This design was run with a modified .lib file in place of the original IHP SG13G2 PDK's. Gate delays, capacitances and power were changed (see the excerpt below), so these are not the results of the original IHP SG13G2. The PDK's .lef, .gds and wire RC files are unchanged.

[src/rtl/mem_arbiter_pkg.sv]
// Shared types for the fetch/LSU memory arbiter: access sizes, response owners, lane masks.
// Response context captured on each grant and decoded one cycle later.
package mem_arb_pkg;

    typedef enum logic [1:0] {
        SZ_B = 2'b00,
        SZ_H = 2'b01,
        SZ_W = 2'b10
    } size_e;

    typedef enum logic [1:0] {
        OWN_NONE = 2'b00,
        OWN_IF   = 2'b01,
        OWN_LS   = 2'b10
    } owner_e;

    localparam logic [3:0] BE_NONE = 4'b0000;
    localparam logic [3:0] BE_BYTE = 4'b0001;
    localparam logic [3:0] BE_HALF = 4'b0011;
    localparam logic [3:0] BE_WORD = 4'b1111;

    // Round-robin pointer encoding: which requester wins the next contended cycle.
    localparam logic PTR_IF = 1'b0;
    localparam logic PTR_LS = 1'b1;

    typedef struct packed {
        owner_e      owner;
        logic        err;
        logic [1:0]  size;
        logic        uns;
        logic [1:0]  ofs;
        logic        is_store;
    } ctx_t;

    localparam ctx_t CTX_RST = '{OWN_NONE, 1'b0, 2'b00, 1'b0, 2'b00, 1'b0};

endpackage

[src/rtl/mem_arbiter_if.sv]
// Bundle of fetch, LSU and memory-port signals; slave = arbiter side, master = requesters + memory.
// Requests handshake valid/ready; responses are single-cycle pulses with no back-pressure.
interface mem_arbiter_if #(
    parameter int ADDR_WIDTH = 32
);
    logic                  if_req_valid;
    logic                  if_req_ready;
    logic [ADDR_WIDTH-1:0] if_addr;
    logic                  if_rsp_valid;
    logic [31:0]           if_rsp_data;
    logic                  if_rsp_err;

    logic                  ls_req_valid;
    logic                  ls_req_ready;
    logic [ADDR_WIDTH-1:0] ls_addr;
    logic                  ls_we;
    logic [1:0]            ls_size;
    logic                  ls_unsigned;
    logic [31:0]           ls_wdata;
    logic                  ls_rsp_valid;
    logic [31:0]           ls_rsp_data;
    logic                  ls_rsp_err;

    logic [ADDR_WIDTH-1:0] mem_addr;
    logic                  mem_wr_en;
    logic [31:0]           mem_wr_data;
    logic [31:0]           mem_rd_data;
    logic [3:0]            mem_byte_en;

    modport slave (
        input  if_req_valid, if_addr,
        output if_req_ready, if_rsp_valid, if_rsp_data, if_rsp_err,
        input  ls_req_valid, ls_addr, ls_we, ls_size, ls_unsigned, ls_wdata,
        output ls_req_ready, ls_rsp_valid, ls_rsp_data, ls_rsp_err,
        output mem_addr, mem_wr_en, mem_wr_data, mem_byte_en,
        input  mem_rd_data
    );

    modport master (
        output if_req_valid, if_addr,
        input  if_req_ready, if_rsp_valid, if_rsp_data, if_rsp_err,
        output ls_req_valid, ls_addr, ls_we, ls_size, ls_unsigned, ls_wdata,
        input  ls_req_ready, ls_rsp_valid, ls_rsp_data, ls_rsp_err,
        input  mem_addr, mem_wr_en, mem_wr_data, mem_byte_en,
        output mem_rd_data
    );

endinterface

[src/rtl/mem_lane_align.sv]
// Combinational byte-lane steering: request-side enables/replication/misalign check, response-side extract+extend.
// Zero latency; no flow control of its own.
module mem_lane_align
    import mem_arb_pkg::*;
(
    input  logic [1:0]  req_size,
    input  logic [1:0]  req_ofs,
    input  logic [31:0] st_data,
    output logic [3:0]  byte_en,
    output logic [31:0] wr_data,
    output logic        misalign,
    input  logic [1:0]  rsp_size,
    input  logic [1:0]  rsp_ofs,
    input  logic        rsp_uns,
    input  logic [31:0] rd_data,
    output logic [31:0] ld_data
);

    logic [7:0]  ld_b;
    logic [15:0] ld_h;

    always_comb begin
        misalign = 1'b0;
        byte_en  = BE_NONE;
        wr_data  = st_data;
        case (req_size)
            SZ_B: begin
                byte_en = BE_BYTE << req_ofs;
                wr_data = {4{st_data[7:0]}};
            end
            SZ_H: begin
                misalign = req_ofs[0];
                byte_en  = BE_HALF << req_ofs;
                wr_data  = {2{st_data[15:0]}};
            end
            SZ_W: begin
                misalign = (req_ofs != 2'b00);
                byte_en  = BE_WORD;
            end
            default: misalign = 1'b1;
        endcase
        // A rejected access must never reach the memory lanes.
        if (misalign) begin
            byte_en = BE_NONE;
        end
    end

    always_comb begin
        ld_b = rd_data[{rsp_ofs, 3'b000} +: 8];
        ld_h = rd_data[{rsp_ofs[1], 4'b0000} +: 16];
        case (rsp_size)
            SZ_B:    ld_data = {{24{ld_b[7] & ~rsp_uns}}, ld_b};
            SZ_H:    ld_data = {{16{ld_h[15] & ~rsp_uns}}, ld_h};
            default: ld_data = rd_data;
        endcase
    end

endmodule

[src/rtl/mem_arbiter.sv]
// Arbitrates fetch vs LSU onto one byte-enabled memory port; grant in cycle N, response in N+1, one grant/cycle.
// Loser's ready stays low until granted; MEM_ARB_RR_EN selects round-robin, else fixed LSU-first.
module mem_arbiter
    import mem_arb_pkg::*;
#(
    parameter int ADDR_WIDTH = 32,
    parameter int DATA_WIDTH = 32
) (
    input  logic          clk,
    input  logic          rst_n,
    mem_arbiter_if.slave  bus
);

    logic                  ls_gnt;
    logic                  if_gnt;
    logic                  any_gnt;
    logic                  prefer_ls;
    logic [1:0]            req_size;
    logic [1:0]            req_ofs;
    logic [ADDR_WIDTH-1:0] req_addr;
    logic [3:0]            al_be;
    logic [31:0]           al_wd;
    logic                  al_err;
    logic [DATA_WIDTH-1:0] ld_data;
    logic                  if_vld;
    logic                  ls_vld;
    logic                  st_ok;
    ctx_t                  ctx_d;
    ctx_t                  ctx_q;

`ifdef MEM_ARB_RR_EN
    logic rr_d;
    logic rr_q;

    // The pointer always points away from whoever was just served.
    always_comb begin
        rr_d = rr_q;
        if (ls_gnt) begin
            rr_d = PTR_IF;
        end else if (if_gnt) begin
            rr_d = PTR_LS;
        end
    end

    always_ff @(posedge clk) begin
        if (!rst_n) begin
            rr_q <= PTR_IF;
        end else begin
            rr_q <= rr_d;
        end
    end

    assign prefer_ls = (rr_q == PTR_LS);
`else
    assign prefer_ls = 1'b1;
`endif

    assign ls_gnt  = rst_n & bus.ls_req_valid & (~bus.if_req_valid | prefer_ls);
    assign if_gnt  = rst_n & bus.if_req_valid & ~ls_gnt;
    assign any_gnt = ls_gnt | if_gnt;

    assign bus.ls_req_ready = ls_gnt;
    assign bus.if_req_ready = if_gnt;

    // Fetches are checked and laned as aligned word reads.
    assign req_size = if_gnt ? SZ_W : bus.ls_size;
    assign req_ofs  = if_gnt ? bus.if_addr[1:0] : bus.ls_addr[1:0];
    assign req_addr = if_gnt ? bus.if_addr : bus.ls_addr;

    mem_lane_align u_align (
        .req_size (req_size),
        .req_ofs  (req_ofs),
        .st_data  (bus.ls_wdata),
        .byte_en  (al_be),
        .wr_data  (al_wd),
        .misalign (al_err),
        .rsp_size (ctx_q.size),
        .rsp_ofs  (ctx_q.ofs),
        .rsp_uns  (ctx_q.uns),
        .rd_data  (bus.mem_rd_data),
        .ld_data  (ld_data)
    );

    assign st_ok           = ls_gnt & bus.ls_we & ~al_err;
    assign bus.mem_addr    = any_gnt ? {req_addr[ADDR_WIDTH-1:2], 2'b00} : '0;
    assign bus.mem_byte_en = any_gnt ? al_be : BE_NONE;
    assign bus.mem_wr_en   = st_ok;
    assign bus.mem_wr_data = st_ok ? al_wd : 32'h0;

    always_comb begin
        ctx_d          = CTX_RST;
        ctx_d.err      = any_gnt & al_err;
        ctx_d.size     = req_size;
        ctx_d.uns      = ls_gnt & bus.ls_unsigned;
        ctx_d.ofs      = req_ofs;
        ctx_d.is_store = ls_gnt & bus.ls_we;
        if (ls_gnt) begin
            ctx_d.owner = OWN_LS;
        end else if (if_gnt) begin
            ctx_d.owner = OWN_IF;
        end
    end

    always_ff @(posedge clk) begin
        if (!rst_n) begin
            ctx_q <= CTX_RST;
        end else begin
            ctx_q <= ctx_d;
        end
    end

    // Gating with rst_n drops a response whose grant preceded a reset.
    assign if_vld = rst_n & (ctx_q.owner == OWN_IF);
    assign ls_vld = rst_n & (ctx_q.owner == OWN_LS);

    assign bus.if_rsp_valid = if_vld;
    assign bus.if_rsp_err   = if_vld & ctx_q.err;
    assign bus.if_rsp_data  = (if_vld & ~ctx_q.err) ? bus.mem_rd_data : 32'h0;

    assign bus.ls_rsp_valid = ls_vld;
    assign bus.ls_rsp_err   = ls_vld & ctx_q.err;
    assign bus.ls_rsp_data  = (ls_vld & ~ctx_q.err & ~ctx_q.is_store) ? ld_data : 32'h0;

endmodule

[src/flat_wrapper.sv]
// flat-port wrapper written by rule: the top's interface ports become plain ports
module mem_arbiter_flat import mem_arb_pkg::*;
#(
    parameter int ADDR_WIDTH = 32,
    parameter int DATA_WIDTH = 32
)
  (clk, rst_n, bus_if_req_valid, bus_if_addr, bus_if_req_ready, bus_if_rsp_valid, bus_if_rsp_data, bus_if_rsp_err, bus_ls_req_valid, bus_ls_addr, bus_ls_we, bus_ls_size, bus_ls_unsigned, bus_ls_wdata, bus_ls_req_ready, bus_ls_rsp_valid, bus_ls_rsp_data, bus_ls_rsp_err, bus_mem_addr, bus_mem_wr_en, bus_mem_wr_data, bus_mem_byte_en, bus_mem_rd_data);
  mem_arbiter_if #(.ADDR_WIDTH(ADDR_WIDTH)) bus_i ();
  input  logic clk;
  input  logic rst_n;
  input wire logic [$bits(bus_i.if_req_valid)-1:0] bus_if_req_valid;
  input wire logic [$bits(bus_i.if_addr)-1:0] bus_if_addr;
  output wire logic [$bits(bus_i.if_req_ready)-1:0] bus_if_req_ready;
  output wire logic [$bits(bus_i.if_rsp_valid)-1:0] bus_if_rsp_valid;
  output wire logic [$bits(bus_i.if_rsp_data)-1:0] bus_if_rsp_data;
  output wire logic [$bits(bus_i.if_rsp_err)-1:0] bus_if_rsp_err;
  input wire logic [$bits(bus_i.ls_req_valid)-1:0] bus_ls_req_valid;
  input wire logic [$bits(bus_i.ls_addr)-1:0] bus_ls_addr;
  input wire logic [$bits(bus_i.ls_we)-1:0] bus_ls_we;
  input wire logic [$bits(bus_i.ls_size)-1:0] bus_ls_size;
  input wire logic [$bits(bus_i.ls_unsigned)-1:0] bus_ls_unsigned;
  input wire logic [$bits(bus_i.ls_wdata)-1:0] bus_ls_wdata;
  output wire logic [$bits(bus_i.ls_req_ready)-1:0] bus_ls_req_ready;
  output wire logic [$bits(bus_i.ls_rsp_valid)-1:0] bus_ls_rsp_valid;
  output wire logic [$bits(bus_i.ls_rsp_data)-1:0] bus_ls_rsp_data;
  output wire logic [$bits(bus_i.ls_rsp_err)-1:0] bus_ls_rsp_err;
  output wire logic [$bits(bus_i.mem_addr)-1:0] bus_mem_addr;
  output wire logic [$bits(bus_i.mem_wr_en)-1:0] bus_mem_wr_en;
  output wire logic [$bits(bus_i.mem_wr_data)-1:0] bus_mem_wr_data;
  output wire logic [$bits(bus_i.mem_byte_en)-1:0] bus_mem_byte_en;
  input wire logic [$bits(bus_i.mem_rd_data)-1:0] bus_mem_rd_data;
  assign bus_i.if_req_valid = bus_if_req_valid;
  assign bus_i.if_addr = bus_if_addr;
  assign bus_if_req_ready = bus_i.if_req_ready;
  assign bus_if_rsp_valid = bus_i.if_rsp_valid;
  assign bus_if_rsp_data = bus_i.if_rsp_data;
  assign bus_if_rsp_err = bus_i.if_rsp_err;
  assign bus_i.ls_req_valid = bus_ls_req_valid;
  assign bus_i.ls_addr = bus_ls_addr;
  assign bus_i.ls_we = bus_ls_we;
  assign bus_i.ls_size = bus_ls_size;
  assign bus_i.ls_unsigned = bus_ls_unsigned;
  assign bus_i.ls_wdata = bus_ls_wdata;
  assign bus_ls_req_ready = bus_i.ls_req_ready;
  assign bus_ls_rsp_valid = bus_i.ls_rsp_valid;
  assign bus_ls_rsp_data = bus_i.ls_rsp_data;
  assign bus_ls_rsp_err = bus_i.ls_rsp_err;
  assign bus_mem_addr = bus_i.mem_addr;
  assign bus_mem_wr_en = bus_i.mem_wr_en;
  assign bus_mem_wr_data = bus_i.mem_wr_data;
  assign bus_mem_byte_en = bus_i.mem_byte_en;
  assign bus_i.mem_rd_data = bus_mem_rd_data;
  mem_arbiter #(.ADDR_WIDTH(ADDR_WIDTH), .DATA_WIDTH(DATA_WIDTH)) u_core (.clk(clk), .rst_n(rst_n), .bus(bus_i));
endmodule
[config.mk]
export PLATFORM = ihp-sg13g2
export DESIGN_NAME = mem_arbiter_flat
export DESIGN_NICKNAME = d
export VERILOG_FILES = /design/src/rtl/mem_arbiter_pkg.sv /design/src/rtl/mem_arbiter_if.sv /design/src/rtl/mem_lane_align.sv /design/src/rtl/mem_arbiter.sv /design/src/flat_wrapper.sv
export SDC_FILE = /design/constraint.sdc
export NUM_CORES = 1
export LEC_CHECK = 0
export ABC_AREA = 1
export ABC_CLOCK_PERIOD_IN_PS = 1100
export CAP_MARGIN = 25
export CORE_MARGIN = 25
export CORE_UTILIZATION = 61
export DETAILED_ROUTE_END_ITERATION = 16
export DONT_BUFFER_PORTS = 1
export LIB_FILES = /design/modified/sg13g2_stdcell_typ_1p20V_25C.lib
export PLACE_DENSITY = 0.78
export RECOVER_POWER = 100
export SLEW_MARGIN = 30
export SYNTH_ARGS = -nofsm -noshare
export SYNTH_HDL_FRONTEND = slang
export SYNTH_HIERARCHICAL = 1
export SYNTH_SLANG_ARGS = --single-unit
[constraint.sdc]
create_clock -name clk -period 1.1 [get_ports clk]
set_input_delay 0.11 -clock clk [delete_from_list [all_inputs] [get_ports clk]]
set_output_delay 0.11 -clock clk [all_outputs]
set_load 0.1 [all_outputs]
[ihp-sg13g2_excerpts/config.mk]
# From ihp-sg13g2/config.mk (excerpt)
# A value set with ?= is a default, which the design's own settings replace.
export DONT_USE_CELLS += \
sg13g2_lgcp_1 \
sg13g2_sighold \
sg13g2_slgcp_1 \
sg13g2_dfrbp_2
export IO_PLACER_V ?= Metal2
export IO_PLACER_H ?= Metal3
export MIN_ROUTING_LAYER    ?= Metal2
export MAX_ROUTING_LAYER    ?= Metal5
[ihp-sg13g2_excerpts/tech.lef]
# From ihp-sg13g2/lef/sg13g2_tech.lef (excerpt)
LAYER Metal1
  TYPE ROUTING ;
  DIRECTION HORIZONTAL ;
  PITCH 0.42 ;
  WIDTH 0.16 ;
END Metal1
LAYER Metal2
  TYPE ROUTING ;
  DIRECTION VERTICAL ;
  PITCH 0.48 ;
  WIDTH 0.20 ;
END Metal2
LAYER Metal3
  TYPE ROUTING ;
  DIRECTION HORIZONTAL ;
  PITCH 0.42 ;
  WIDTH 0.20 ;
END Metal3
LAYER Metal4
  TYPE ROUTING ;
  DIRECTION VERTICAL ;
  PITCH 0.48 ;
  WIDTH 0.20 ;
END Metal4
LAYER Metal5
  TYPE ROUTING ;
  DIRECTION HORIZONTAL ;
  PITCH 0.42 ;
  WIDTH 0.20 ;
END Metal5
# From ihp-sg13g2/lef/sg13g2_stdcell.lef (excerpt)
SITE CoreSite
  CLASS CORE ;
  SIZE 0.48 BY 3.78 ;
END CoreSite
[ihp-sg13g2_excerpts/setRC.tcl]
# From ihp-sg13g2/setRC.tcl (excerpt)
# Resistance in kohm and capacitance in pF, per um of wire. Final timing uses extracted values instead.
set_layer_rc -layer Metal2 -resistance 2.53519E-03 -capacitance 1.69121E-04
set_layer_rc -layer Metal3 -resistance 1.54329E-03 -capacitance 1.82832E-04
set_layer_rc -layer Metal4 -resistance 6.31424E-04 -capacitance 1.66454E-04
set_layer_rc -layer Metal5 -resistance 6.84051E-04 -capacitance 8.57431E-05
set_wire_rc -signal -resistance 2.07259E-03 -capacitance 1.73072E-04
set_wire_rc -clock -resistance 2.48603E-03 -capacitance 1.44812E-04
[ihp-sg13g2_excerpts/modified/cells.lib]
/* Modified .lib (not the original IHP SG13G2 values) */
/* An excerpt, not the whole library; the values are the modified ones that the flow read. It holds,
   for a selection of cell families, the type with the most total area after synthesis (run 1). Some
   cells of the worst setup path after synthesis (run 1) are included. Some of that path's arcs have
   their delay table, with only the index points near the path's slews and loads. The other tables
   are samples, cut to their first index points. Everything else is left out. */
/* /design/modified/sg13g2_stdcell_typ_1p20V_25C.lib (modified) */
library (sg13g2_stdcell_typ_1p20V_25C) {
  delay_model : table_lookup;
  capacitive_load_unit (1,pf);
  leakage_power_unit : "1pW";
  time_unit : "1ns";
  voltage_unit : "1V";
  nom_voltage : 1.2;
  power_lut_template (POWER_7x7ds1) {
    variable_1 : input_transition_time;
    variable_2 : total_output_net_capacitance;
  }
  lu_table_template (TIMING_DELAY_7x7ds1) {
    variable_1 : input_net_transition;
    variable_2 : total_output_net_capacitance;
  }
  cell (sg13g2_a21oi_1) {
    area : 9.072;
    cell_leakage_power : 234.678;
    pin (Y) {
      direction : "output";
      function : "!((A1*A2)+B1)";
      timing () {
        related_pin : "A2";
        timing_sense : negative_unate;
        timing_type : combinational;
        cell_rise (TIMING_DELAY_7x7ds1) {
          index_1 ("0.0186, 0.0966");
          index_2 ("0.001, 0.0234");
          values ( \
            "0.0335168, 0.113735", \
            "0.0507059, 0.133979" \
          );
        }
      }
    }
    pin (A1) {
      direction : "input";
      capacitance : 0.00334545;
      rise_capacitance : 0.00331437;
      fall_capacitance : 0.00337653;
    }
    pin (A2) {
      direction : "input";
      capacitance : 0.00338493;
      rise_capacitance : 0.00343636;
      fall_capacitance : 0.00333351;
    }
    pin (B1) {
      direction : "input";
      capacitance : 0.0031949;
      rise_capacitance : 0.00327317;
      fall_capacitance : 0.00311665;
    }
  }
  cell (sg13g2_and2_1) {
    area : 9.072;
    cell_leakage_power : 185.774;
    pin (X) {
      direction : "output";
      function : "(A*B)";
      timing () {
        related_pin : "A";
        timing_sense : positive_unate;
        timing_type : combinational;
        cell_rise (TIMING_DELAY_7x7ds1) {
          index_1 ("0.0186, 0.0966");
          index_2 ("0.0648, 0.108, 0.18");
          values ( \
            "0.147744, 0.218378, 0.336013", \
            "0.167358, 0.237953, 0.355943" \
          );
        }
      }
      internal_power () {
        related_pin : "B";
        rise_power (POWER_7x7ds1) {
          index_1 ("0.0186, 0.0966, 0.174");
          index_2 ("0.001, 0.0234, 0.039");
          values ( \
            "0.0123167, 0.0129511, 0.0129548", \
            "0.0119281, 0.012496, 0.0126479", \
            "0.0118574, 0.0123307, 0.0123855" \
          );
        }
      }
    }
    pin (A) {
      direction : "input";
      capacitance : 0.00269511;
      rise_capacitance : 0.00269703;
      fall_capacitance : 0.00269318;
    }
    pin (B) {
      direction : "input";
      capacitance : 0.00268829;
      rise_capacitance : 0.00274487;
      fall_capacitance : 0.0026317;
    }
  }
  cell (sg13g2_buf_1) {
    area : 7.2576;
    cell_leakage_power : 266.967;
    pin (X) {
      direction : "output";
      function : "A";
    }
    pin (A) {
      direction : "input";
      capacitance : 0.00330455;
      rise_capacitance : 0.00334739;
      fall_capacitance : 0.00326171;
    }
  }
  cell (sg13g2_buf_4) {
    area : 14.5152;
    pin (X) {
      direction : "output";
      function : "A";
      timing () {
        related_pin : "A";
        timing_sense : positive_unate;
        timing_type : combinational;
        cell_rise (TIMING_DELAY_7x7ds1) {
          index_1 ("0.0186, 0.0966");
          index_2 ("0.001, 0.0936");
          values ( \
            "0.0595247, 0.123036", \
            "0.0945521, 0.159057" \
          );
        }
      }
    }
    pin (A) {
      direction : "input";
      capacitance : 0.00540514;
      rise_capacitance : 0.00563443;
      fall_capacitance : 0.00517586;
    }
  }
  cell (sg13g2_dfrbpq_1) {
    area : 48.9888;
    cell_leakage_power : 934.244;
    pin (Q) {
      direction : "output";
      function : "IQ";
      timing () {
        related_pin : "CLK";
        timing_sense : non_unate;
        timing_type : rising_edge;
        cell_rise (TIMING_DELAY_7x7ds1) {
          index_1 ("0.0186, 0.0966, 0.174");
          index_2 ("0.001, 0.0234");
          values ( \
            "0.14537, 0.206047", \
            "0.180311, 0.241523", \
            "0.204183, 0.265283" \
          );
        }
      }
    }
    pin (CLK) {
      direction : "input";
      capacitance : 0.00318513;
      rise_capacitance : 0.00341475;
      fall_capacitance : 0.00291724;
    }
    pin (D) {
      direction : "input";
      capacitance : 0.00163256;
      rise_capacitance : 0.00162096;
      fall_capacitance : 0.00164418;
    }
    pin (RESET_B) {
      direction : "input";
      capacitance : 0.00584966;
      rise_capacitance : 0.00586108;
      fall_capacitance : 0.00584014;
    }
    ff (IQ,IQN) {
      clear : "RESET_B'";
      clocked_on : "CLK";
      next_state : "D";
    }
  }
  cell (sg13g2_inv_1) {
    area : 5.4432;
    cell_leakage_power : 124.746;
    pin (Y) {
      direction : "output";
      function : "!(A)";
      timing () {
        related_pin : "A";
        timing_sense : negative_unate;
        timing_type : combinational;
        cell_rise (TIMING_DELAY_7x7ds1) {
          index_1 ("0.0186, 0.0966");
          index_2 ("0.001, 0.0234");
          values ( \
            "0.0203591, 0.0840479", \
            "0.0394351, 0.126105" \
          );
        }
      }
    }
    pin (A) {
      direction : "input";
      capacitance : 0.00418648;
      rise_capacitance : 0.00426203;
      fall_capacitance : 0.00411094;
    }
  }
  cell (sg13g2_mux2_1) {
    area : 18.144;
    cell_leakage_power : 421.24;
    pin (X) {
      direction : "output";
      function : "(!S*A0)+(S*A1)";
      timing () {
        related_pin : "A0";
        timing_sense : positive_unate;
        timing_type : combinational;
        cell_rise (TIMING_DELAY_7x7ds1) {
          index_1 ("0.0186, 0.0966");
          index_2 ("0.001, 0.0234, 0.039");
          values ( \
            "0.0762072, 0.144328, 0.187146", \
            "0.110464, 0.178905, 0.221816" \
          );
        }
      }
    }
    pin (A0) {
      direction : "input";
      capacitance : 0.0035591;
      rise_capacitance : 0.00361345;
      fall_capacitance : 0.00350474;
    }
    pin (A1) {
      direction : "input";
      capacitance : 0.0036923;
      rise_capacitance : 0.00374643;
      fall_capacitance : 0.00363817;
    }
    pin (S) {
      direction : "input";
      capacitance : 0.0064644;
      rise_capacitance : 0.00652364;
      fall_capacitance : 0.00640516;
    }
  }
  cell (sg13g2_nand2_1) {
    area : 7.2576;
    cell_leakage_power : 177.928;
    pin (Y) {
      direction : "output";
      function : "!(A*B)";
      timing () {
        related_pin : "B";
        timing_sense : negative_unate;
        timing_type : combinational;
        cell_fall (TIMING_DELAY_7x7ds1) {
          index_1 ("0.0186, 0.0966");
          index_2 ("0.001, 0.0234");
          values ( \
            "0.0340091, 0.12433", \
            "0.0579036, 0.160108" \
          );
        }
      }
      internal_power () {
        related_pin : "B";
        rise_power (POWER_7x7ds1) {
          index_1 ("0.0186, 0.0966");
          index_2 ("0.001, 0.0234");
          values ( \
            "0.0017647, 0.00189817", \
            "0.00162669, 0.00177502" \
          );
        }
      }
    }
    pin (A) {
      direction : "input";
      capacitance : 0.00285707;
      rise_capacitance : 0.00289836;
      fall_capacitance : 0.00281578;
    }
    pin (B) {
      direction : "input";
      capacitance : 0.00294834;
      rise_capacitance : 0.00306507;
      fall_capacitance : 0.0028316;
    }
  }
  cell (sg13g2_nor2_1) {
    area : 7.2576;
    pin (Y) {
      direction : "output";
      function : "!(A+B)";
      timing () {
        related_pin : "B";
        timing_sense : negative_unate;
        timing_type : combinational;
        cell_fall (TIMING_DELAY_7x7ds1) {
          index_1 ("0.0966, 0.174, 0.3294, 0.6408");
          index_2 ("0.001, 0.0234, 0.039");
          values ( \
            "0.0470842, 0.130561, 0.171338", \
            "0.0594525, 0.168031, 0.216025", \
            "0.0750674, 0.224059, 0.285914", \
            "0.0951828, 0.306056, 0.390303" \
          );
        }
      }
    }
    pin (A) {
      direction : "input";
      capacitance : 0.00440899;
      rise_capacitance : 0.00436766;
      fall_capacitance : 0.00445031;
    }
    pin (B) {
      direction : "input";
      capacitance : 0.00423264;
      rise_capacitance : 0.00433952;
      fall_capacitance : 0.00412574;
    }
  }
  cell (sg13g2_nor2b_1) {
    area : 9.072;
    cell_leakage_power : 286.568;
    pin (Y) {
      direction : "output";
      function : "!(A+!B_N)";
    }
    pin (A) {
      direction : "input";
      capacitance : 0.00423905;
      rise_capacitance : 0.0043462;
      fall_capacitance : 0.00413189;
    }
    pin (B_N) {
      direction : "input";
      capacitance : 0.0032856;
      rise_capacitance : 0.00332939;
      fall_capacitance : 0.00324182;
    }
  }
  cell (sg13g2_o21ai_1) {
    area : 9.072;
    cell_leakage_power : 189.96;
    pin (Y) {
      direction : "output";
      function : "!((A1+A2)*B1)";
      timing () {
        related_pin : "A1";
        timing_sense : negative_unate;
        timing_type : combinational;
        cell_rise (TIMING_DELAY_7x7ds1) {
          index_1 ("0.0186, 0.0966, 0.174");
          index_2 ("0.001, 0.0234, 0.039");
          values ( \
            "0.046789, 0.156539, 0.231689", \
            "0.0667438, 0.179222, 0.25457", \
            "0.0797188, 0.198635, 0.274259" \
          );
        }
      }
      internal_power () {
        related_pin : "B1";
        rise_power (POWER_7x7ds1) {
          index_1 ("0.0186, 0.0966");
          index_2 ("0.001, 0.0234, 0.039");
          values ( \
            "0.00201958, 0.00263202, 0.00262293", \
            "0.00183669, 0.00235055, 0.00239703" \
          );
        }
      }
    }
    pin (A1) {
      direction : "input";
      capacitance : 0.00482132;
      rise_capacitance : 0.00495378;
      fall_capacitance : 0.00468886;
    }
    pin (A2) {
      direction : "input";
      capacitance : 0.00477706;
      rise_capacitance : 0.00504438;
      fall_capacitance : 0.00450973;
    }
    pin (B1) {
      direction : "input";
      capacitance : 0.00458977;
      rise_capacitance : 0.00471846;
      fall_capacitance : 0.00446109;
    }
  }
  cell (sg13g2_tiehi) {
    area : 7.2576;
    cell_leakage_power : 72.5826;
    pin (L_HI) {
      direction : "output";
      function : "1";
    }
  }
}
The following results are with the modified .lib, not the original.
Cells and area after synthesis (run 1), for the excerpt's cell types
- instances and area (library cell ; number ; total area (µm²)):
    nand2_1 ; 83 ; 602.4
    o21ai_1 ; 56 ; 508.0
    and2_1 ; 51 ; 462.7
    inv_1 ; 84 ; 457.2
    dfrbpq_1 ; 9 ; 440.9
    a21oi_1 ; 33 ; 299.4
    nor2b_1 ; 33 ; 299.4
    buf_1 ; 22 ; 159.7
    mux2_1 ; 8 ; 145.2
    buf_4 ; 6 ; 87.1
    nor2_1 ; 5 ; 36.3
    tiehi ; 1 ; 7.3
    types not in the excerpt (16) ; 102 ; 1158.8
    all cells ; 493 ; 4664.3

Cell delays on the worst setup path before layout (run 1)
Ideal clock, no wire load.
- kind: input-to-output
- input arrival: 0.1100 ns
- arc by arc (library cell ; arc ; transitions ; slew at the input (ns) ; load (pF) ; cell delay (ns)):
    and2_1 ; B to X ; rise to rise ; 0.0000 ; 0.0034 ; 0.0417
    buf_1 ; A to X ; rise to rise ; 0.0162 ; 0.0207 ; 0.0893
    and2_1 ; A to X ; rise to rise ; 0.0780 ; 0.1043 ; 0.2273
    nor2_1 ; B to Y ; rise to fall ; 0.2537 ; 0.0041 ; 0.0854
    inv_1 ; A to Y ; fall to rise ; 0.0644 ; 0.0182 ; 0.0909
    buf_4 ; A to X ; rise to rise ; 0.0861 ; 0.0612 ; 0.1317
    buf_2 ; A to X ; rise to rise ; 0.0652 ; 0.0364 ; 0.1119
    nand2_1 ; B to Y ; rise to fall ; 0.0710 ; 0.0067 ; 0.0750
    a21oi_1 ; A2 to Y ; fall to rise ; 0.0587 ; 0.0043 ; 0.0543
    inv_1 ; A to Y ; rise to fall ; 0.0409 ; 0.0031 ; 0.0309
    a21oi_1 ; B1 to Y ; fall to rise ; 0.0205 ; 0.1000 ; 0.3795
- data arrival time: 1.4278 ns
- data required time: 0.9900 ns
- setup slack: -0.4378 ns

The following results are with the modified .lib, not the original.
==> metrics, run 1 <==
YS warnings 5; cell taking the most area after synthesis nand2_1; Top FF cell, synth dfrbpq_1; Synth area leaders nand2_1, o21ai_1, and2_1; Stop stage detailed placement (3_5_place_dp); sequential share of the synthesized area 9.453%; Tool Error [ERROR DPL-0038] Utilization greater than 100%, impossible to legalize; status aborted with a tool error; Synth Register Bits 9; Post-Syn Area 4665 um^2; port bufs 0; Die H 137.5 um; # rows 22; Yosys cell types 28; IO Count 275; Avg Cell Area, Syn 9.462 um^2; die width 137.5 um; placer congestion estimate 0.6143; post-synth top area share 12.91%; initial core utilization 64.57%; Post-Syn Instances 493
## per-stage QoR
step / area, um^2 / setup WS (ps)
global placement: 7232 / 16.06
floorplan: 4910 / -184.1
## kinds of logic after synthesis
group           share of synthesized area [%]
compound gates                          22.32
other cells                            0.3112
flops                                   9.453
simple gates                            45.40
mux                                     3.112
buf+inv                                 19.41
## synthesized netlist by cell type, types with 6 or more instances
| library cell | count |
|---|---|
| buf_4 | 6 |
| buf_2 | 13 |
| inv_1 | 84 |
| mux2_1 | 8 |
| dfrbpq_1 | 9 |
| and3_1 | 33 |
| nor2b_1 | 33 |
| nand2_2 | 13 |
| buf_1 | 22 |
| nand2_1 | 83 |
| o21ai_1 | 56 |
| and2_1 | 51 |
| a22oi_1 | 15 |
| a21oi_1 | 33 |
==> inputs of run 2 (changes only) <==
--- a/config.mk
+++ b/config.mk
@@ -6,14 +6,14 @@
 export NUM_CORES = 1
 export LEC_CHECK = 0
 export ABC_AREA = 1
-export ABC_CLOCK_PERIOD_IN_PS = 1100
+export ABC_CLOCK_PERIOD_IN_PS = 1450
 export CAP_MARGIN = 25
 export CORE_MARGIN = 25
-export CORE_UTILIZATION = 61
+export CORE_UTILIZATION = 40
 export DETAILED_ROUTE_END_ITERATION = 16
 export DONT_BUFFER_PORTS = 1
 export LIB_FILES = /design/modified/sg13g2_stdcell_typ_1p20V_25C.lib
-export PLACE_DENSITY = 0.78
+export PLACE_DENSITY_LB_ADDON = 0.15
 export RECOVER_POWER = 100
 export SLEW_MARGIN = 30
 export SYNTH_ARGS = -nofsm -noshare
==> constraint.sdc (replaced) <==
create_clock -name clk -period 1.45 [get_ports clk]
set_input_delay 0.145 -clock clk [delete_from_list [all_inputs] [get_ports clk]]
set_output_delay 0.145 -clock clk [all_outputs]
set_load 0.1 [all_outputs]
The following results are with the modified .lib, not the original.
==> metrics, run 2 <==
Crit path required time 1310 ps; n_diodes 0; share of layout cells above drive strength 1 20.03%; max reg flops 9; Avg Cell Area, Syn 9.462 um^2; number of antenna violations at the first check in global routing 0; cell taking the most area after synthesis nand2_1; Post-Syn Instances 493; DR WL/cell 29.54 um; DP HPWL 17090 um; worst setup path start u_core/ctx_q[1]$_SDFF_PN0_; Vias/cell 5.484; hold_sp rst_n; setup violators final 0; drc violations 0; # rows 28; Slew @ Worst Pin 456.5 ps; CTS tree built; Tmin final 1334 ps; pwr/cell area 280.7 nW/um^2; routed via count 3477; DR iter-0 viols 198; Max Clk Rate 749.7 MHz; setup TNS 0 ps; CP endpoint kind primary output; smallest hold slack 68.67 ps; most frequent cells after synthesis inv_1, nand2_1, o21ai_1; status finished, final reports clean; area delta synth->final 35.74%; port bufs 0; antenna-violating nets left 0; Largest regs u_core/ctx_q x9; Post-Syn Area 4665 um^2; sequential share of the synthesized area 9.453%; Yosys cell types 28; Synth Register Bits 9; RSZ-0062 raised after global routing false; Layout Nets 771; final wirelength 18730 um; Die H 158.0 um; YS warnings 5; top sig layer Metal4; most frequent cells in the layout nand2_1, inv_1, buf_1, o21ai_1, and2_1; total CTS buffers 3; die width 158.0 um; largest net degree at the start of global routing 9; Final Cycle Share 91.99%; gr usage total 9.594%; WP data arrival 1190 ps; Critical Path Fanout Max 8; # Taps 0; Synth area leaders nand2_1, o21ai_1, and2_1; max_cap viols 0; Root Buffer buf_4; final instance area 6332 um^2; deepest clock path buffer count 2; core area 11380 um^2; die area 24960 um^2; Biggest register u_core/ctx_q; Pleak 525.7 nW; Metal4 routed WL 425 um; Tightest Hold Check Type primary input to flip-flop; routed wl Metal3 7729 um; # hold bufs at CTS 0; IO Count 275; post-route setup slack 116.2 ps; clk sinks 9; crit start category flip-flop; global-route wire length before repair 26100 um; global route overflow 0; Top FF cell, synth dfrbpq_1; Placed Area 7011 um^2; Pins Over Slew Limit 0; clock transition at the registers of the reported paths 30 ps; DRT Metal2 WL 10580 um; VDD IR max 2.793 mV; max-fanout violation count 0; Pre-antenna DRT Iters 4; fillcell total 765; post-synth top area share 12.91%; pre-CTS setup slack 42.17 ps; initial core utilization 40.99%; number of global-route vias before repair 3370; Setup CP Type flip-flop to primary output; Fin. Hold Viols 0; commonest non-fill, non-tap cell in the layout nand2_1; Final Power 1.777 mW; relative max-transition margin 81.80%; placer congestion estimate 0.6019; Max H-tree Level 1; most common cell in the synthesized netlist inv_1
[run 2: cell counts after synthesis]
No cell type changed its count.
[run 2: power by group]
part	internal [mW]	switching, mW	total [mW]
clock network	0.135	0.0640	0.199
logic	0.314	0.694	1.01
registers	0.560	0.00917	0.569
[run 2: routing by layer]
metal	track usage [%]	up-vias
Metal1	-	1804
Metal3	13.88	104
Metal2	25.92	1569
Metal4	0	0
Metal5	0	-
[run 2: through the flow]
| step | instances | utilization [%] |
|---|---|---|
| global placement | 630 | 61.61 |
| CTS | 634 | 62.05 |
| finish | 634 | 55.64 |
| detailed placement | 630 | 61.61 |
| global route | 634 | 55.64 |
| floorplan | 502 | - |
[run 2: worst paths after layout]
check                                     to  slack (ps)  depth (start not counted)
setup / recovery         bus_ls_rsp_data[25]         120                          9
hold / removal    u_core/ctx_q[4]$_SDFF_PN0_          70                          1
[run 2: layout make-up]
class | instances | area (um^2) | area share, %
multi-input cells | 351 | 3295 | 52.03
inverters | 88 | 497.1 | 7.851
flip-flops and latches | 9 | 440.9 | 6.963
tie cells | 11 | 79.83 | 1.261
clock buffers | 4 | 50.80 | 0.8023
repair buffers | 171 | 1969 | 31.09
[run 2: repair_timing]
action / in CTS / in global routing
endpoints found under the hold margin: 0 / 0
endpoints found under the setup margin: 0 / 13
setup buffers: 0 / 0
gates resized for setup: 0 / 5
[run 2: critical path, stage by stage (launching register included)]
cell	delay [ps]
dfrbpq_1	240
inv_4	50
a21oi_2	40
nand2_1	40
and2_1	80
a21oi_1	160
buf_1	220
nand2_2	70
and2_1	60
buf_8	90
[run 2: kinds of logic (layout without fill, tap and decap cells)]
family / count (synthesis) / count (layout) / synth area share [%]
muxes: 8 / 8 / 3.112
and+or+nand+nor: 234 / 234 / 45.40
AOI/OAI and AO/OA: 109 / 109 / 22.32
other: 2 / 11 / 0.3112
buffers and inverters: 131 / 263 / 19.41
DFF: 9 / 9 / 9.453
Power figures use the tool's default switching activity.
==> inputs of run 3 (changes only) <==
--- a/config.mk
+++ b/config.mk
@@ -14,7 +14,7 @@
 export DONT_BUFFER_PORTS = 1
 export LIB_FILES = /design/modified/sg13g2_stdcell_typ_1p20V_25C.lib
 export PLACE_DENSITY_LB_ADDON = 0.15
-export RECOVER_POWER = 100
+export RECOVER_POWER = 25
 export SLEW_MARGIN = 30
 export SYNTH_ARGS = -nofsm -noshare
 export SYNTH_HDL_FRONTEND = slang
The following results are with the modified .lib, not the original.
==> metrics, run 3 (synthesis results as in run 2) <==
total CTS buffers 3; gr usage total 9.594%; Final Cycle Share 91.15%; CP endpoint kind primary output; CTS tree built; global-route wire length before repair 26100 um; RSZ-0062 raised after global routing false; internal power 1.076 mW; Fin. Hold Viols 0; Setup CP Type primary input to primary output; Pins Over Slew Limit 0; pwr/cell area 273.5 nW/um^2; clock transition at the registers of the reported paths 30 ps; Crit path required time 1310 ps; die area 24960 um^2; Metal4 routed WL 409 um; relative max-transition margin 81.80%; DR iter-0 viols 233; global route overflow 0; core area 11380 um^2; Clock power frac 10.7%; Die H 158.0 um; n_diodes 0; Final Power 1.856 mW; Biggest register u_core/ctx_q; Hold Path Sink u_core/ctx_q[4]$_SDFF_PN0_; Layout Nets 771; number of antenna violations at the first check in global routing 0; initial core utilization 40.99%; final wirelength 18760 um; hold path cells 1; Pre-antenna DRT Iters 4; fillcell total 712; Root Buffer buf_4; pre-CTS setup slack 42.17 ps; port bufs 0; Post-CTS Setup Inserts 0; largest net degree at the start of global routing 9; Worst path max stage delay 120 ps; routed via count 3435; number of global-route vias before repair 3370; WP buf/inv 7; Largest regs u_core/ctx_q x9; Vias/cell 5.418; DP HPWL 17090 um; DR WL/cell 29.59 um; post-route setup slack 128.3 ps; clk sinks 9; Psw 778.7 uW; # Taps 0; WP data arrival 1180 ps; Critical Path Fanout Max 8; Slowest-stage cell, CP inv_1; Slew @ Worst Pin 456.4 ps; commonest non-fill, non-tap cell in the layout nand2_1; Tmin final 1322 ps; routed wl Metal3 7769 um; setup violators final 0; placer congestion estimate 0.6019; most frequent cells in the layout nand2_1, inv_1, buf_1, buf_8, o21ai_1; sequential power share 30.7%; max-fanout violation count 0; max_cap viols 0; crit-path cells inv_1, nand2_1, and2_1, inv_1, nor2_2, inv_1, a21oi_1, inv_2, buf_4, buf_2, and3_1, buf_8; setup TNS 0 ps; Placed Area 7011 um^2; Crit path top cell by count inv_1; antenna-violating nets left 0; max reg flops 9; logic gate share of total power 58.6%; die width 158.0 um; # hold bufs at CTS 0; drc violations 0; DRT Metal2 WL 10580 um; Max H-tree Level 1; share of layout cells above drive strength 1 22.24%; Tightest Hold Check Type primary input to flip-flop; status finished, final reports clean; Pleak 537.9 nW; IO Count 275; hold_sp rst_n; final instance area 6784 um^2; Crit path max-delay family buffers and inverters; Max Clk Rate 756.6 MHz; crit start category primary input; VDD IR max 2.722 mV; area delta synth->final 45.43%; # rows 28; switching part of the total power 41.96%; deepest clock path buffer count 2
==> run 3: cell count changes in the layout (fill, tap and decap cells not counted) <==
| cell | change |
|---|---|
| nand2_1 | -1 |
| nor2_2 | +2 |
| and2_1 | -1 |
| buf_2 | -14 |
| and2_2 | +1 |
| buf_4 | -8 |
| nand2_2 | +1 |
| nor2_1 | -2 |
| buf_8 | +32 |
| buf_1 | -10 |
==> run 3: layer usage <==
metal | GRT usage, % | share of wire, % | up-vias
Metal1 | - | - | 1803
Metal2 | 25.92 | 56 | 1553
Metal3 | 13.88 | 41 | 79
Metal4 | 0 | 2.2 | 0
Metal5 | 0 | 0 | -
==> run 3: layout make-up <==
class / count / area [um^2] / share of cell area (%)
multi-input combinational: 351 / 3308 / 48.76
sequential: 9 / 440.9 / 6.499
tie: 11 / 79.83 / 1.177
timing repair buffer: 171 / 2408 / 35.49
clock buffer: 4 / 50.80 / 0.7489
inverter: 88 / 497.1 / 7.328
==> run 3: power by group through the flow <==
stage	Clock (mW)	Sequential (mW)	Combinational, mW
finish	0.199	0.569	1.09
global route	0.216	0.570	1.14
CTS	0.205	0.569	1.15
detailed placement	0	0.575	1.15
global placement	0	0.574	1.14
floorplan	0	0.572	0.794
==> run 3: worst max-delay path by stage <==
stage / from / to / slack (ps) / cells past startpoint
floorplan: bus_if_req_valid / bus_mem_wr_data[20] / 40 / 11
global placement: bus_ls_req_valid / bus_mem_wr_data[9] / 130 / 13
detailed placement: bus_ls_req_valid / bus_mem_wr_data[17] / 40 / 13
CTS: bus_ls_req_valid / bus_mem_wr_data[17] / 40 / 13
global route: bus_ls_req_valid / bus_mem_wr_data[16] / 10 / 13
finish: bus_ls_req_valid / bus_mem_wr_data[17] / 130 / 12
==> run 3: stage by stage <==
stage	hold slack (ps)	utilization (%)	cells
floorplan	210.0	-	502
global placement	223.7	61.61	630
detailed placement	221.4	61.61	630
CTS	68.78	62.05	634
global route	63.11	59.61	634
finish	68.39	59.61	634
==> run 3: repair_timing <==
action | CTS | global route
setup endpoints to repair | 0 | 13
gates resized for setup | 0 | 5
hold endpoints to repair | 0 | 0
==> inputs of run 4 (changes only) <==
--- a/config.mk
+++ b/config.mk
@@ -18,5 +18,4 @@
 export SLEW_MARGIN = 30
 export SYNTH_ARGS = -nofsm -noshare
 export SYNTH_HDL_FRONTEND = slang
-export SYNTH_HIERARCHICAL = 1
 export SYNTH_SLANG_ARGS = --single-unit
The following results are with the modified .lib, not the original.
==> metrics, run 4 <==
DR iter-0 viols 309; pre-CTS setup slack 209.5 ps; Metal4 routed WL 732 um; Post-Syn Instances 449; max-fanout violation count 0; Final Cycle Share 94.06%; Top FF cell, synth dfrbpq_1; most common cell in the synthesized netlist nand2_1; Layout Nets 747; die width 153.5 um; RSZ-0062 raised after global routing false; max reg flops 9; Slew @ Worst Pin 394.5 ps; Post-CTS Setup Inserts 0; Core Util, Final 73.71%; n_diodes 0; Yosys cell types 28; status finished, final reports clean; setup violators final 0; most frequent cells in the layout buf_8, nand2_1, inv_1, o21ai_1, buf_1; Metal4 Resource Use GR 0%; Pre-antenna DRT Iters 4; Setup CP Type flip-flop to primary output; global route overflow 0; drc violations 0; deepest clock path buffer count 2; # Taps 0; die area 23550 um^2; commonest non-fill, non-tap cell in the layout buf_8; routed wl Metal3 8320 um; Fin. Hold Viols 0; port bufs 0; Pleak 475.8 nW; # hold bufs at CTS 0; gr usage total 10.59%; Critical Path Fanout Max 7; GR Util Metal3 15.73%; crit start category flip-flop; Biggest register u_core.ctx_q; Die H 153.5 um; cell taking the most area after synthesis nand2_1; setup TNS 0 ps; YS warnings 1; sequential share of the synthesized area 10.30%; Pins Over Slew Limit 0; final wirelength 19370 um; relative max-transition margin 84.27%; most frequent cells after synthesis nand2_1, inv_1, o21ai_1; initial core utilization 42.42%; DP HPWL 17820 um; DRT Metal2 WL 10310 um; Metal2 Use GR 28.05%; antenna-violating nets left 0; global-route wire length before repair 27240 um; Avg Cell Area, Syn 9.537 um^2; Crit path required time 1310 ps; number of antenna violations at the first check in global routing 0; area delta synth->final 73.77%; Vias/cell 5.703; number of global-route vias before repair 3205; clock transition at the registers of the reported paths 30 ps; CP endpoint kind primary output; Tightest Hold Check Type primary input to flip-flop; Root Buffer buf_4; Max Clk Rate 733.2 MHz; routed via count 3479; IO Count 275; VDD IR max 5.458 mV; clk sinks 9; max_cap viols 0; core area 10100 um^2; placer congestion estimate 0.6279; post-route setup slack 86.06 ps; # rows 26; CTS tree built; Largest regs u_core.ctx_q x9; largest net degree at the start of global routing 9; post-synth top area share 14.92%; Post-Syn Area 4282 um^2; Synth Register Bits 9; gr busiest metal Metal2; DR WL/cell 31.75 um; Synth area leaders nand2_1, o21ai_1, dfrbpq_1; share of layout cells above drive strength 1 36.72%; Tmin final 1364 ps; WP data arrival 1220 ps; total CTS buffers 3; pwr/cell area 253.7 nW/um^2; Max H-tree Level 1
==> run 4: report_power, final <==
part,total (mW),switching (mW),internal (mW)
logic,1.12,0.713,0.410
clock network,0.195,0.0603,0.135
registers,0.569,0.00800,0.561
total,1.89,0.781,1.11
==> run 4: logic make-up (layout without fill, tap and decap cells) <==
group           after synthesis  after routing  share of synthesized area, %
mux                           9              9                         3.814
flops                         9              9                         10.30
buf+inv                     112            264                         21.06
compound gates              128            128                         28.46
other cells                   2             11                        0.3390
simple gates                189            189                         36.02
==> run 4: repair_timing <==
item,in CTS,in global routing
gates resized for setup,0,1
endpoints found under the hold margin,0,0
setup endpoints to repair,0,8
==> run 4: cell type report <==
type                            instances  area [um^2]
Clock buffer                            4        50.80
Fill cell                             492         2654
Inverter                               78        466.3
Multi-Input combinational cell        326         3210
Sequential cell                         9        444.5
Tie cell                               11        79.83
Timing Repair Buffer                  182         3190
==> run 4: critical path, cell delays in order (launching register included) <==
cell      delay (ps)
dfrbpq_2         190
inv_2             40
nor3_2           120
nand3b_1         340
buf_2            200
a21oi_2           80
buf_8            100
==> run 4: metrics by stage <==
stage          std cells  total power, mW  hold slack [ps]  cell area [um^2]
6_report             610            1.888            66.18              7441
5_1_grt              610            1.949            58.65              7441
4_1_cts              610            1.964            62.82              7784
3_5_place_dp         606            1.770            212.7              7733
3_3_place_gp         606            1.751            212.9              7733
2_1_floorplan        458            1.366            210.0              4908
==> run 4: layer usage <==
| layer | part of all wire (%) | up-vias |
|---|---|---|
| Metal5 | 0.010 | - |
| Metal4 | 3.8 | 2 |
| Metal3 | 43 | 127 |
| Metal1 | - | 1730 |
| Metal2 | 53 | 1620 |
==> run 4: worst paths after layout <==
kind	start	end	slack (ps)	cells after the start
max	u_core.ctx_q[8]$_SDFF_PN0_	bus_ls_rsp_data[26]	90	6
min	bus_ls_unsigned	u_core.ctx_q[3]$_SDFF_PN0_	70	1
